### config.mk
export PLATFORM = asap7
export DESIGN_NAME = qspi_line_arb_flat
export DESIGN_NICKNAME = d
export VERILOG_FILES = /design/src/rtl/qspi_line_arb_if.sv /design/src/rtl/qspi_line_arb.sv /design/src/flat_wrapper.sv
export SDC_FILE = /design/constraint.sdc
export NUM_CORES = 1
export LEC_CHECK = 0
export BUFFER_PORTS_ARGS = -buffer_cell BUFx2_ASAP7_75t_R
export CAP_MARGIN = 10
export CORE_MARGIN = 2
export CORE_UTILIZATION = 55
export CORNER = TC
export CTS_BUF_LIST = BUFx8_ASAP7_75t_R
export DETAILED_ROUTE_END_ITERATION = 7
export PLACE_DENSITY = 0.83
export SYNTH_ARGS = -nofsm -noshare
export SYNTH_HDL_FRONTEND = slang
export SYNTH_SLANG_ARGS = --single-unit
### constraint.sdc
# times in ps, capacitances in fF
create_clock -name clk -period 320 [get_ports clk]
set_input_delay 64 -clock clk [delete_from_list [all_inputs] [get_ports clk]]
set_output_delay 64 -clock clk [all_outputs]
set_load 2 [all_outputs]
### src/rtl/qspi_line_arb_if.sv
// Signal bundle between the I/D cache line ports, the line arbiter and the QSPI line engine.
// The arbiter uses the slave modport; cache clients and the engine sit on the master side.
interface qspi_line_arb_if #(
   parameter int LINE_LENGTH = 4,
   parameter int PA          = 24
);
   localparam int LW = $clog2(LINE_LENGTH);

   logic                     ic_req;
   logic                     ic_mem;
   logic [PA-LW-1:0]         ic_paddr;
   logic                     ic_ack;

   logic                     dc_req;
   logic                     dc_write;
   logic                     dc_mem;
   logic [PA-LW-1:0]         dc_paddr;
   logic [8*LINE_LENGTH-1:0] dc_wdata;
   logic                     dc_ack;

   logic [8*LINE_LENGTH-1:0] rdata;

   logic                     qspi_ready;
   logic [1:0]               cs;
   logic                     q_req;
   logic                     q_i_d;
   logic                     q_mem;
   logic                     q_write;
   logic [PA-LW-1:0]         q_paddr;
   logic [3:0]               q_dwrite;
   logic                     q_rstrobe_d;
   logic                     q_wstrobe_i;
   logic                     q_wstrobe_d;
   logic [3:0]               q_din;

   modport slave (
      input  ic_req, ic_mem, ic_paddr,
      output ic_ack,
      input  dc_req, dc_write, dc_mem, dc_paddr, dc_wdata,
      output dc_ack, rdata,
      input  qspi_ready, cs,
      output q_req, q_i_d, q_mem, q_write, q_paddr, q_dwrite,
      input  q_rstrobe_d, q_wstrobe_i, q_wstrobe_d, q_din
   );

   modport master (
      output ic_req, ic_mem, ic_paddr,
      input  ic_ack,
      output dc_req, dc_write, dc_mem, dc_paddr, dc_wdata,
      input  dc_ack, rdata,
      output qspi_ready, cs,
      input  q_req, q_i_d, q_mem, q_write, q_paddr, q_dwrite,
      output q_rstrobe_d, q_wstrobe_i, q_wstrobe_d, q_din
   );
endinterface

### src/rtl/qspi_line_arb.sv
// Round-robin arbiter between I-cache and D-cache line requests feeding the QSPI line engine.
// Streams write nibbles out of a line buffer and assembles read nibbles into rdata.
module qspi_line_arb #(
   parameter int LINE_LENGTH = 4,
   parameter int PA          = 24
) (
   input  logic           clk,
   input  logic           reset_n,
   qspi_line_arb_if.slave bus
);
   localparam int LW = $clog2(LINE_LENGTH);
   localparam int AW = PA - LW;
   localparam int LB = 8 * LINE_LENGTH;
   localparam int CW = LW + 2;
   localparam logic [CW-1:0] NN = CW'(2 * LINE_LENGTH);

   typedef enum logic [1:0] {IDLE, REQ, XFER, DONE} state_t;

   state_t          state_q, state_d;
   logic            last_i_q, last_i_d;
   logic            q_req_q, q_req_d;
   logic            i_d_q, i_d_d;
   logic            mem_q, mem_d;
   logic            write_q, write_d;
   logic [AW-1:0]   paddr_q, paddr_d;
   logic [LB-1:0]   wbuf_q, wbuf_d;
   logic [LB-1:0]   rdata_q, rdata_d;
   logic [CW-1:0]   cnt_q, cnt_d;

   logic [LW+2:0]   nib_lo;
   logic            grant_i;
   logic            rd_strobe;

   // Nibble n lives in byte n/2; the even nibble is the high half of that byte.
   assign nib_lo    = {cnt_q[LW:1], ~cnt_q[0], 2'b00};
   assign grant_i   = bus.ic_req & (~bus.dc_req | ~last_i_q);
   assign rd_strobe = i_d_q ? bus.q_wstrobe_i : bus.q_wstrobe_d;

   always_ff @(posedge clk or negedge reset_n) begin
      if (!reset_n) begin
         state_q  <= IDLE;
         last_i_q <= 1'b0;
         q_req_q  <= 1'b0;
         i_d_q    <= 1'b0;
         mem_q    <= 1'b0;
         write_q  <= 1'b0;
         paddr_q  <= '0;
         wbuf_q   <= '0;
         rdata_q  <= '0;
         cnt_q    <= '0;
      end else begin
         state_q  <= state_d;
         last_i_q <= last_i_d;
         q_req_q  <= q_req_d;
         i_d_q    <= i_d_d;
         mem_q    <= mem_d;
         write_q  <= write_d;
         paddr_q  <= paddr_d;
         wbuf_q   <= wbuf_d;
         rdata_q  <= rdata_d;
         cnt_q    <= cnt_d;
      end
   end

   always_comb begin
      state_d  = state_q;
      last_i_d = last_i_q;
      q_req_d  = q_req_q;
      i_d_d    = i_d_q;
      mem_d    = mem_q;
      write_d  = write_q;
      paddr_d  = paddr_q;
      wbuf_d   = wbuf_q;
      rdata_d  = rdata_q;
      cnt_d    = cnt_q;

      case (state_q)
         IDLE: begin
            if (bus.qspi_ready && (bus.ic_req || bus.dc_req)) begin
               state_d  = REQ;
               q_req_d  = 1'b1;
               last_i_d = grant_i;
               i_d_d    = grant_i;
               cnt_d    = '0;
               if (grant_i) begin
                  mem_d   = bus.ic_mem;
                  write_d = 1'b0;
                  paddr_d = bus.ic_paddr;
               end else begin
                  mem_d   = bus.dc_mem;
                  write_d = bus.dc_write;
                  paddr_d = bus.dc_paddr;
                  if (bus.dc_write) begin
                     wbuf_d = bus.dc_wdata;
                  end
               end
            end
         end
         REQ: begin
            if (!bus.cs[mem_q]) begin
               q_req_d = 1'b0;
               state_d = XFER;
            end
         end
         XFER: begin
            // Once the full line has moved, further strobes are ignored until cs releases.
            if (cnt_q != NN) begin
               if (write_q) begin
                  if (bus.q_rstrobe_d) begin
                     cnt_d = cnt_q + CW'(1);
                  end
               end else if (rd_strobe) begin
                  rdata_d[nib_lo +: 4] = bus.q_din;
                  cnt_d                = cnt_q + CW'(1);
               end
            end else if (bus.cs == 2'b11) begin
               state_d = DONE;
            end
         end
         DONE: begin
            state_d = IDLE;
         end
         default: begin
            state_d = IDLE;
         end
      endcase
   end

   assign bus.q_req    = q_req_q;
   assign bus.q_i_d    = i_d_q;
   assign bus.q_mem    = mem_q;
   assign bus.q_write  = write_q;
   assign bus.q_paddr  = paddr_q;
   assign bus.q_dwrite = write_q ? wbuf_q[nib_lo +: 4] : 4'h0;
   assign bus.ic_ack   = (state_q == DONE) & i_d_q;
   assign bus.dc_ack   = (state_q == DONE) & ~i_d_q;
   assign bus.rdata    = rdata_q;
endmodule
### src/flat_wrapper.sv
// flat-port wrapper written by rule: the top's interface ports become plain ports
module qspi_line_arb_flat 
#(
   parameter int LINE_LENGTH = 4,
   parameter int PA          = 24
)
  (clk, reset_n, bus_ic_req, bus_ic_mem, bus_ic_paddr, bus_ic_ack, bus_dc_req, bus_dc_write, bus_dc_mem, bus_dc_paddr, bus_dc_wdata, bus_dc_ack, bus_rdata, bus_qspi_ready, bus_cs, bus_q_req, bus_q_i_d, bus_q_mem, bus_q_write, bus_q_paddr, bus_q_dwrite, bus_q_rstrobe_d, bus_q_wstrobe_i, bus_q_wstrobe_d, bus_q_din);
  qspi_line_arb_if #(.LINE_LENGTH(LINE_LENGTH), .PA(PA)) bus_i ();
  input  logic clk;
  input  logic reset_n;
  input wire logic [$bits(bus_i.ic_req)-1:0] bus_ic_req;
  input wire logic [$bits(bus_i.ic_mem)-1:0] bus_ic_mem;
  input wire logic [$bits(bus_i.ic_paddr)-1:0] bus_ic_paddr;
  output wire logic [$bits(bus_i.ic_ack)-1:0] bus_ic_ack;
  input wire logic [$bits(bus_i.dc_req)-1:0] bus_dc_req;
  input wire logic [$bits(bus_i.dc_write)-1:0] bus_dc_write;
  input wire logic [$bits(bus_i.dc_mem)-1:0] bus_dc_mem;
  input wire logic [$bits(bus_i.dc_paddr)-1:0] bus_dc_paddr;
  input wire logic [$bits(bus_i.dc_wdata)-1:0] bus_dc_wdata;
  output wire logic [$bits(bus_i.dc_ack)-1:0] bus_dc_ack;
  output wire logic [$bits(bus_i.rdata)-1:0] bus_rdata;
  input wire logic [$bits(bus_i.qspi_ready)-1:0] bus_qspi_ready;
  input wire logic [$bits(bus_i.cs)-1:0] bus_cs;
  output wire logic [$bits(bus_i.q_req)-1:0] bus_q_req;
  output wire logic [$bits(bus_i.q_i_d)-1:0] bus_q_i_d;
  output wire logic [$bits(bus_i.q_mem)-1:0] bus_q_mem;
  output wire logic [$bits(bus_i.q_write)-1:0] bus_q_write;
  output wire logic [$bits(bus_i.q_paddr)-1:0] bus_q_paddr;
  output wire logic [$bits(bus_i.q_dwrite)-1:0] bus_q_dwrite;
  input wire logic [$bits(bus_i.q_rstrobe_d)-1:0] bus_q_rstrobe_d;
  input wire logic [$bits(bus_i.q_wstrobe_i)-1:0] bus_q_wstrobe_i;
  input wire logic [$bits(bus_i.q_wstrobe_d)-1:0] bus_q_wstrobe_d;
  input wire logic [$bits(bus_i.q_din)-1:0] bus_q_din;
  assign bus_i.ic_req = bus_ic_req;
  assign bus_i.ic_mem = bus_ic_mem;
  assign bus_i.ic_paddr = bus_ic_paddr;
  assign bus_ic_ack = bus_i.ic_ack;
  assign bus_i.dc_req = bus_dc_req;
  assign bus_i.dc_write = bus_dc_write;
  assign bus_i.dc_mem = bus_dc_mem;
  assign bus_i.dc_paddr = bus_dc_paddr;
  assign bus_i.dc_wdata = bus_dc_wdata;
  assign bus_dc_ack = bus_i.dc_ack;
  assign bus_rdata = bus_i.rdata;
  assign bus_i.qspi_ready = bus_qspi_ready;
  assign bus_i.cs = bus_cs;
  assign bus_q_req = bus_i.q_req;
  assign bus_q_i_d = bus_i.q_i_d;
  assign bus_q_mem = bus_i.q_mem;
  assign bus_q_write = bus_i.q_write;
  assign bus_q_paddr = bus_i.q_paddr;
  assign bus_q_dwrite = bus_i.q_dwrite;
  assign bus_i.q_rstrobe_d = bus_q_rstrobe_d;
  assign bus_i.q_wstrobe_i = bus_q_wstrobe_i;
  assign bus_i.q_wstrobe_d = bus_q_wstrobe_d;
  assign bus_i.q_din = bus_q_din;
  qspi_line_arb #(.LINE_LENGTH(LINE_LENGTH), .PA(PA)) u_core (.clk(clk), .reset_n(reset_n), .bus(bus_i));
endmodule
==> results.tsv, run 1 <==
metric	value	unit
ys_types	32	
finalHoldViolCount	0	
synth_seq_area_share	49.2	%
power_leakage	66.4	nW
maxCapViolations	0	
die_height	15.6	um
die_w	15.6	um
cts_buffer_depth	2	
r2r_end	u_core.wbuf_q[31]$_DFFE_PN0P_	
final_max_slew_viol_count	0	
path_clk_slew	18	ps
h-tree-depth	3	
synth-main-ff-cell	DFFASRHQNx1	
cts_sinks	96	
die_area	243	sq um
setup_viol	4	
yosysTopAreaCellShare	49.2	%
instances_no_fill	867	
yosys_warnings	1	
cts_hold_buf	0	
dp.cells	846	
antenna_left	0	
yosys-top-cells-area	DFFASRHQNx1, AO21x1, NAND2x1, INVx1, OA211x2	
rows	42	
clock_skew	3.31	ps
arrival	287	ps
initial_core_util	56.8	%
diodes	0	
portBuffers	156	
tns	-118	ps
clk_latency	55	ps
netlist_area	74.0	sq um
synth_cells	530	
power_density	18400	nW/um^2
reg2reg_depth	7	
wl	1.70	mm
yosysMostFrequentCell	DFFASRHQNx1	
synth_top_area_cell	DFFASRHQNx1	
grt_max_degree	66	
slew_headroom	53.5	%
m4_length	183	um
regToRegStartpoint	u_core.last_i_q$_DFFE_PN0P_	
m3_wirelength	838	um
failed_checks	setup timing	
cp-end-kind	primary output	
gp_congestion	0.553	
startpoint_type	register	
setup_slack	-31.1	ps
via_per_inst	6.43	
rsz0062_at_grt	yes	
fin_crit	351	ps
cts_root_buf	BUFx8	
grt_pass1_vias	5254	
status	finished with violations	
avgSynthCellArea	0.140	sq um
worst_hold_slack	17.2	ps
grt_first_pass_wirelength	2.66	mm
coreArea	130	sq um
track_usage	8.39	%
place_area	90.5	sq um
hold_class	input port to asynchronous set/reset pin	
wl_m2	526	um
cts_tree	done	
drt_iter0_drc	168	
cts_made_buffers	9	
reg2reg_slack	13	ps
drc	0	
firstDrtPassIters	4	
drive_gt1_share	35.5	%
critical_path.max_fanout	5	
tightestPinTransition	149	ps
synth-seq-cells	96	
hpwl	1.34	mm
peakVddDrop	0.00682	V
critical_path_class	register to primary output	
nNetsFinal	871	
fin_area	93.7	sq um
area_growth	26.6	%
fin_util	71.8	%
finalCritPeriodShare	110	%
gr-total-overflow	0	
max_freq	2850	MHz
ios	157	
num_vias	5578	
worstPathRequired	256	ps
async_flop_share	100	%
routedWlPerCell	1.96	um
synth_commonest_cells	DFFASRHQNx1, INVx1, AO21x1, NAND2x1, NOR2x1	
[logic make-up after synthesis]
group                  count (synthesis)  synth area share (%)
DFF                                   96                  49.2
and+or+nand+nor                      147                  18.4
other                                  1                0.0591
AOI/OAI and AO/OA                    157                  22.2
buffers and inverters                129                  10.2
[cell type report]
class                      instances  area [sq um]
multi-input combinational        304          30.1
sequential                        96          36.4
timing repair buffer             176          14.0
fill                             704          36.7
tie                               96          4.20
inverter                          95          4.23
clock inverter                     4         0.321
clock buffer                      12          2.10
tap                               84          2.45
[metal layers]
layer  global-route usage [%]  up-vias  part of all wire [%]
M1                          -     2130                     -
M2                       16.3     2948                    31
M3                       17.3      381                    49
M4                       3.00      119                    11
M5                       4.59        0                   8.9
M6                          0        0                     0
M7                          0        -                     0
[registers in the layout, indices dropped and copies added (netlist names)]
| signal | cells |
|---|---|
| u_core.bus.q_mem | 1 |
| u_core.bus.q_paddr | 22 |
| u_core.bus.q_req | 1 |
| u_core.bus.rdata | 32 |
| u_core.last_i_q | 1 |
| u_core.cnt_q | 4 |
| u_core.state_q | 2 |
| u_core.wbuf_q | 32 |
| u_core.bus.q_write | 1 |
[per-stage QoR]
stage               power (mW)  worst slack [ps]
floorplan                 1.26              15.5
global placement          1.44              21.0
detailed placement        1.45              15.8
CTS                       1.73             -31.1
global route              1.79             -41.2
finish                    1.73             -31.1
[layout by cell type (no fill, tap or decap), drive strengths merged]
| cell type | netlist | routed |
|---|---|---|
| OAI22 | 1 | 1 |
| AOI22 | 2 | 2 |
| AND4 | 3 | 3 |
| OA21 | 29 | 29 |
| OA211 | 33 | 33 |
| OR4 | 6 | 6 |
| AOI21 | 25 | 25 |
| OR3 | 16 | 16 |
| BUF | 34 | 188 |
| AND3 | 11 | 11 |
| AO21 | 59 | 59 |
| AOI211 | 2 | 2 |
| OR5 | 4 | 4 |
| OR2 | 2 | 2 |
| AND5 | 5 | 5 |
| NOR2 | 40 | 40 |
| DFFASRHQN | 96 | 96 |
| OAI21 | 6 | 6 |
| AND2 | 10 | 10 |
| TIEHI | 1 | 96 |
| NAND2 | 50 | 50 |
| INV | 95 | 99 |
[what timing repair did]
item | CTS | global route
setup buffers | 2 | 1
pin swaps | 3 | 2
endpoints found under the setup margin | 4 | 4
gates resized for setup | 11 | 0
gates cloned | 2 | 0
[how the worst max path moves through the flow]
stage,start,endpoint,cells past startpoint
2_1_floorplan,u_core.cnt_q[1]$_DFFE_PN0P_,bus_q_dwrite[0],5
3_3_place_gp,u_core.cnt_q[1]$_DFFE_PN0P_,bus_q_dwrite[3],6
3_5_place_dp,u_core.cnt_q[1]$_DFFE_PN0P_,bus_q_dwrite[3],6
4_1_cts,u_core.cnt_q[1]$_DFFE_PN0P_,bus_q_dwrite[0],7
5_1_grt,u_core.cnt_q[1]$_DFFE_PN0P_,bus_q_dwrite[0],7
6_report,u_core.cnt_q[1]$_DFFE_PN0P_,bus_q_dwrite[0],7
[power breakdown]
| group | total (mW) | switching, mW | internal [mW] |
|---|---|---|---|
| Combinational | 0.793 | 0.385 | 0.408 |
| Clock | 0.254 | 0.122 | 0.132 |
| Sequential | 0.679 | 0.120 | 0.559 |
[critical path, cell delays in order, from the launching register on]
cell	delay, ps
DFFASRHQNx1	60
BUFx6f	24
BUFx12f	19
NAND2x1	8
OA211x2	35
OR3x1	29
OA211x2	37
BUFx6f	19
Power figures use the tool's default switching activity.
==> run 2: changes to the inputs <==
--- a/config.mk
+++ b/config.mk
@@ -7,12 +7,14 @@
 export LEC_CHECK = 0
 export BUFFER_PORTS_ARGS = -buffer_cell BUFx2_ASAP7_75t_R
 export CAP_MARGIN = 10
+export CELL_PAD_IN_SITES_DETAIL_PLACEMENT = 1
+export CELL_PAD_IN_SITES_GLOBAL_PLACEMENT = 2
 export CORE_MARGIN = 2
-export CORE_UTILIZATION = 55
+export CORE_UTILIZATION = 35
 export CORNER = TC
 export CTS_BUF_LIST = BUFx8_ASAP7_75t_R
 export DETAILED_ROUTE_END_ITERATION = 7
-export PLACE_DENSITY = 0.83
+export PLACE_DENSITY_LB_ADDON = 0.1
 export SYNTH_ARGS = -nofsm -noshare
 export SYNTH_HDL_FRONTEND = slang
 export SYNTH_SLANG_ARGS = --single-unit
==> run 2 against run 1 <==
  * The flow still finishes with violations (setup timing)
  * Worst hold slack lost 4.2 ps
  * Fmax is 0.51% lower
  * Largest power group unchanged
  * Design area up 0.73%
  * Routed wire length is 13% higher
==> results.tsv, run 2 (synthesized netlist as in run 1, its figures left out) <==
metric	value	unit	change
drt_iter0_drc	158		-6.0%
crit_buf_inv	2		-1
fin_area	94.4	sq um	+0.73%
worst_hold_slack	13.0	ps	-4.20 ps
peakVddDrop	0.00364	V	-47%
portBuffers	156		unchanged
path_clk_slew	18	ps	about the same
drive_gt1_share	36.2	%	+0.66 points
path_cells	BUFx6f > NAND2x1 > OA211x2 > OR3x1 > OA211x2 > BUFx6f		
max_freq	2830	MHz	-0.51%
track_usage	6.74	%	-1.6 points
power_density	18000	nW/um^2	-2.2%
crit_family	compound AO/OA/AOI/OAI gates		
failed_checks	setup timing		
hold_class	input port to asynchronous set/reset pin		
fin_crit	353	ps	+1.81 ps
maxCapViolations	0		unchanged
tightestPinTransition	109	ps	-39.9 ps
cts_tree	done		
crit_start	u_core.cnt_q[1]$_DFFE_PN0P_		
setup_viol	4		unchanged
die_area	344	sq um	+41%
finalHoldViolCount	0		unchanged
num_vias	5547		-0.56%
nNetsFinal	877		+0.69%
regToRegStartpoint	u_core.cnt_q[1]$_DFFE_PN0P_		
diodes	0		unchanged
arrival	289	ps	+2 ps
gr-total-overflow	0		unchanged
wl	1.92	mm	+13%
startpoint_type	register		
clock_skew	3.46	ps	+0.144 ps
initial_core_util	35.8	%	-21 points
clk_latency	55	ps	about the same
antenna_left	0		unchanged
layout_common_cells	BUFx2, DFFASRHQNx1, TIEHIx1, INVx1, AO21x1		
die_w	18.5	um	+19%
ios	157		unchanged
worstPathRequired	256	ps	about the same
area_growth	27.5	%	
cts_sinks	96		unchanged
pre_cts_ws	8.79	ps	-7.03 ps
drc	0		unchanged
cp-end-kind	primary output		
power_leakage	66.1	nW	-0.32%
die_height	18.5	um	+19%
cts_root_buf	BUFx8		
critPathSlowestCell	DFFASRHQNx1		
status	finished with violations		
setup_slack	-32.9	ps	-1.81 ps
coreArea	207	sq um	+59%
final_max_slew_viol_count	0		unchanged
slowest_delay	69	ps	+10 ps
routedWlPerCell	2.14	um	+9.4%
rsz0062_at_grt	yes		
cts_hold_buf	0		unchanged
grt_max_degree	50		-24%
grt_pass1_vias	5522		+5.1%
gp_congestion	0.546		-1.3%
place_area	91.4	sq um	+1.0%
firstDrtPassIters	4		unchanged
rows	53		+26%
critical_path_class	register to primary output		
cts_buffer_depth	2		unchanged
critical_path.max_fanout	12		+7
grt_first_pass_wirelength	2.98	mm	+12%
via_per_inst	6.20		-3.6%
finalCritPeriodShare	110	%	+0.56 points
cts_made_buffers	9		unchanged
slew_headroom	66.0	%	+12 points
layout_commonest_cell	BUFx2		
h-tree-depth	3		unchanged
hpwl	1.51	mm	+13%
run 2: cell types whose count changed in the layout (fill, tap and decap cells not counted), moves of 2 or more:
cell,delta
BUFx8,-2
BUFx3,+7
INVx5,-2
INVx2,+2
run 2: worst paths after layout:
check | end | slack, ps | cells past startpoint
max | bus_q_dwrite[0] | -33 | 6
min | u_core.bus.q_paddr[20]$_DFFE_PN0P_ | 13 | 1
max reg2reg | u_core.bus.rdata[17]$_DFFE_PN0P_ | 12 | 7
min reg2reg | u_core.bus.q_paddr[0]$_DFFE_PN0P_ | 57 | 1
max in group asynchronous | u_core.wbuf_q[31]$_DFFE_PN0P_ | 202 | 2
min in group clk | u_core.wbuf_q[8]$_DFFE_PN0P_ | 27 | 2
run 2: final cells by class:
| type | count | area [sq um] |
|---|---|---|
| fillers | 1414 | 113 |
| flip-flops and latches | 96 | 36.4 |
| multi-input cells | 304 | 30.2 |
| repair buffers | 182 | 14.3 |
| inverters | 95 | 4.21 |
| tie cells | 96 | 4.20 |
| well taps | 106 | 3.09 |
| clock buffers | 10 | 1.75 |
| clock inverters | 5 | 0.292 |
run 2: worst reg2reg max path, delay by kind of cell, from the launching register on:
| family | cells | stage delay (ps) |
|---|---|---|
| buf+inv | 3 | 76 |
| compound gates | 1 | 23 |
| flops | 1 | 69 |
| simple gates | 3 | 123 |
run 2: through the flow:
stage	setup TNS, ps	util, %	instances	total power, mW
CTS	-129	45.5	892	1.72
detailed placement	0	44.1	872	1.47
floorplan	0	-	625	1.26
finish	-118	45.6	894	1.70
global placement	0	44.1	872	1.45
global route	-166	45.6	894	1.78
run 2: what timing repair did:
item	4_1_cts	5_1_grt
setup endpoints to repair	4	12
pin swaps	1	3
gates resized for setup	10	3
gates cloned	1	0
setup buffers	4	3
run 2: metal layers:
| metal | track usage (%) | wire length (um) |
|---|---|---|
| M2 | 14.3 | 741 |
| M3 | 13.2 | 901 |
| M4 | 2.48 | 140 |
| M5 | 3.07 | 133 |
| M6 | 0 | 0 |
| M7 | 0 | 0 |
run 2: power by group:
part           switching [mW]  leakage, nW  internal (mW)
clock                   0.118         2.64          0.110
sequential              0.118         17.1          0.559
combinational           0.386         46.4          0.409
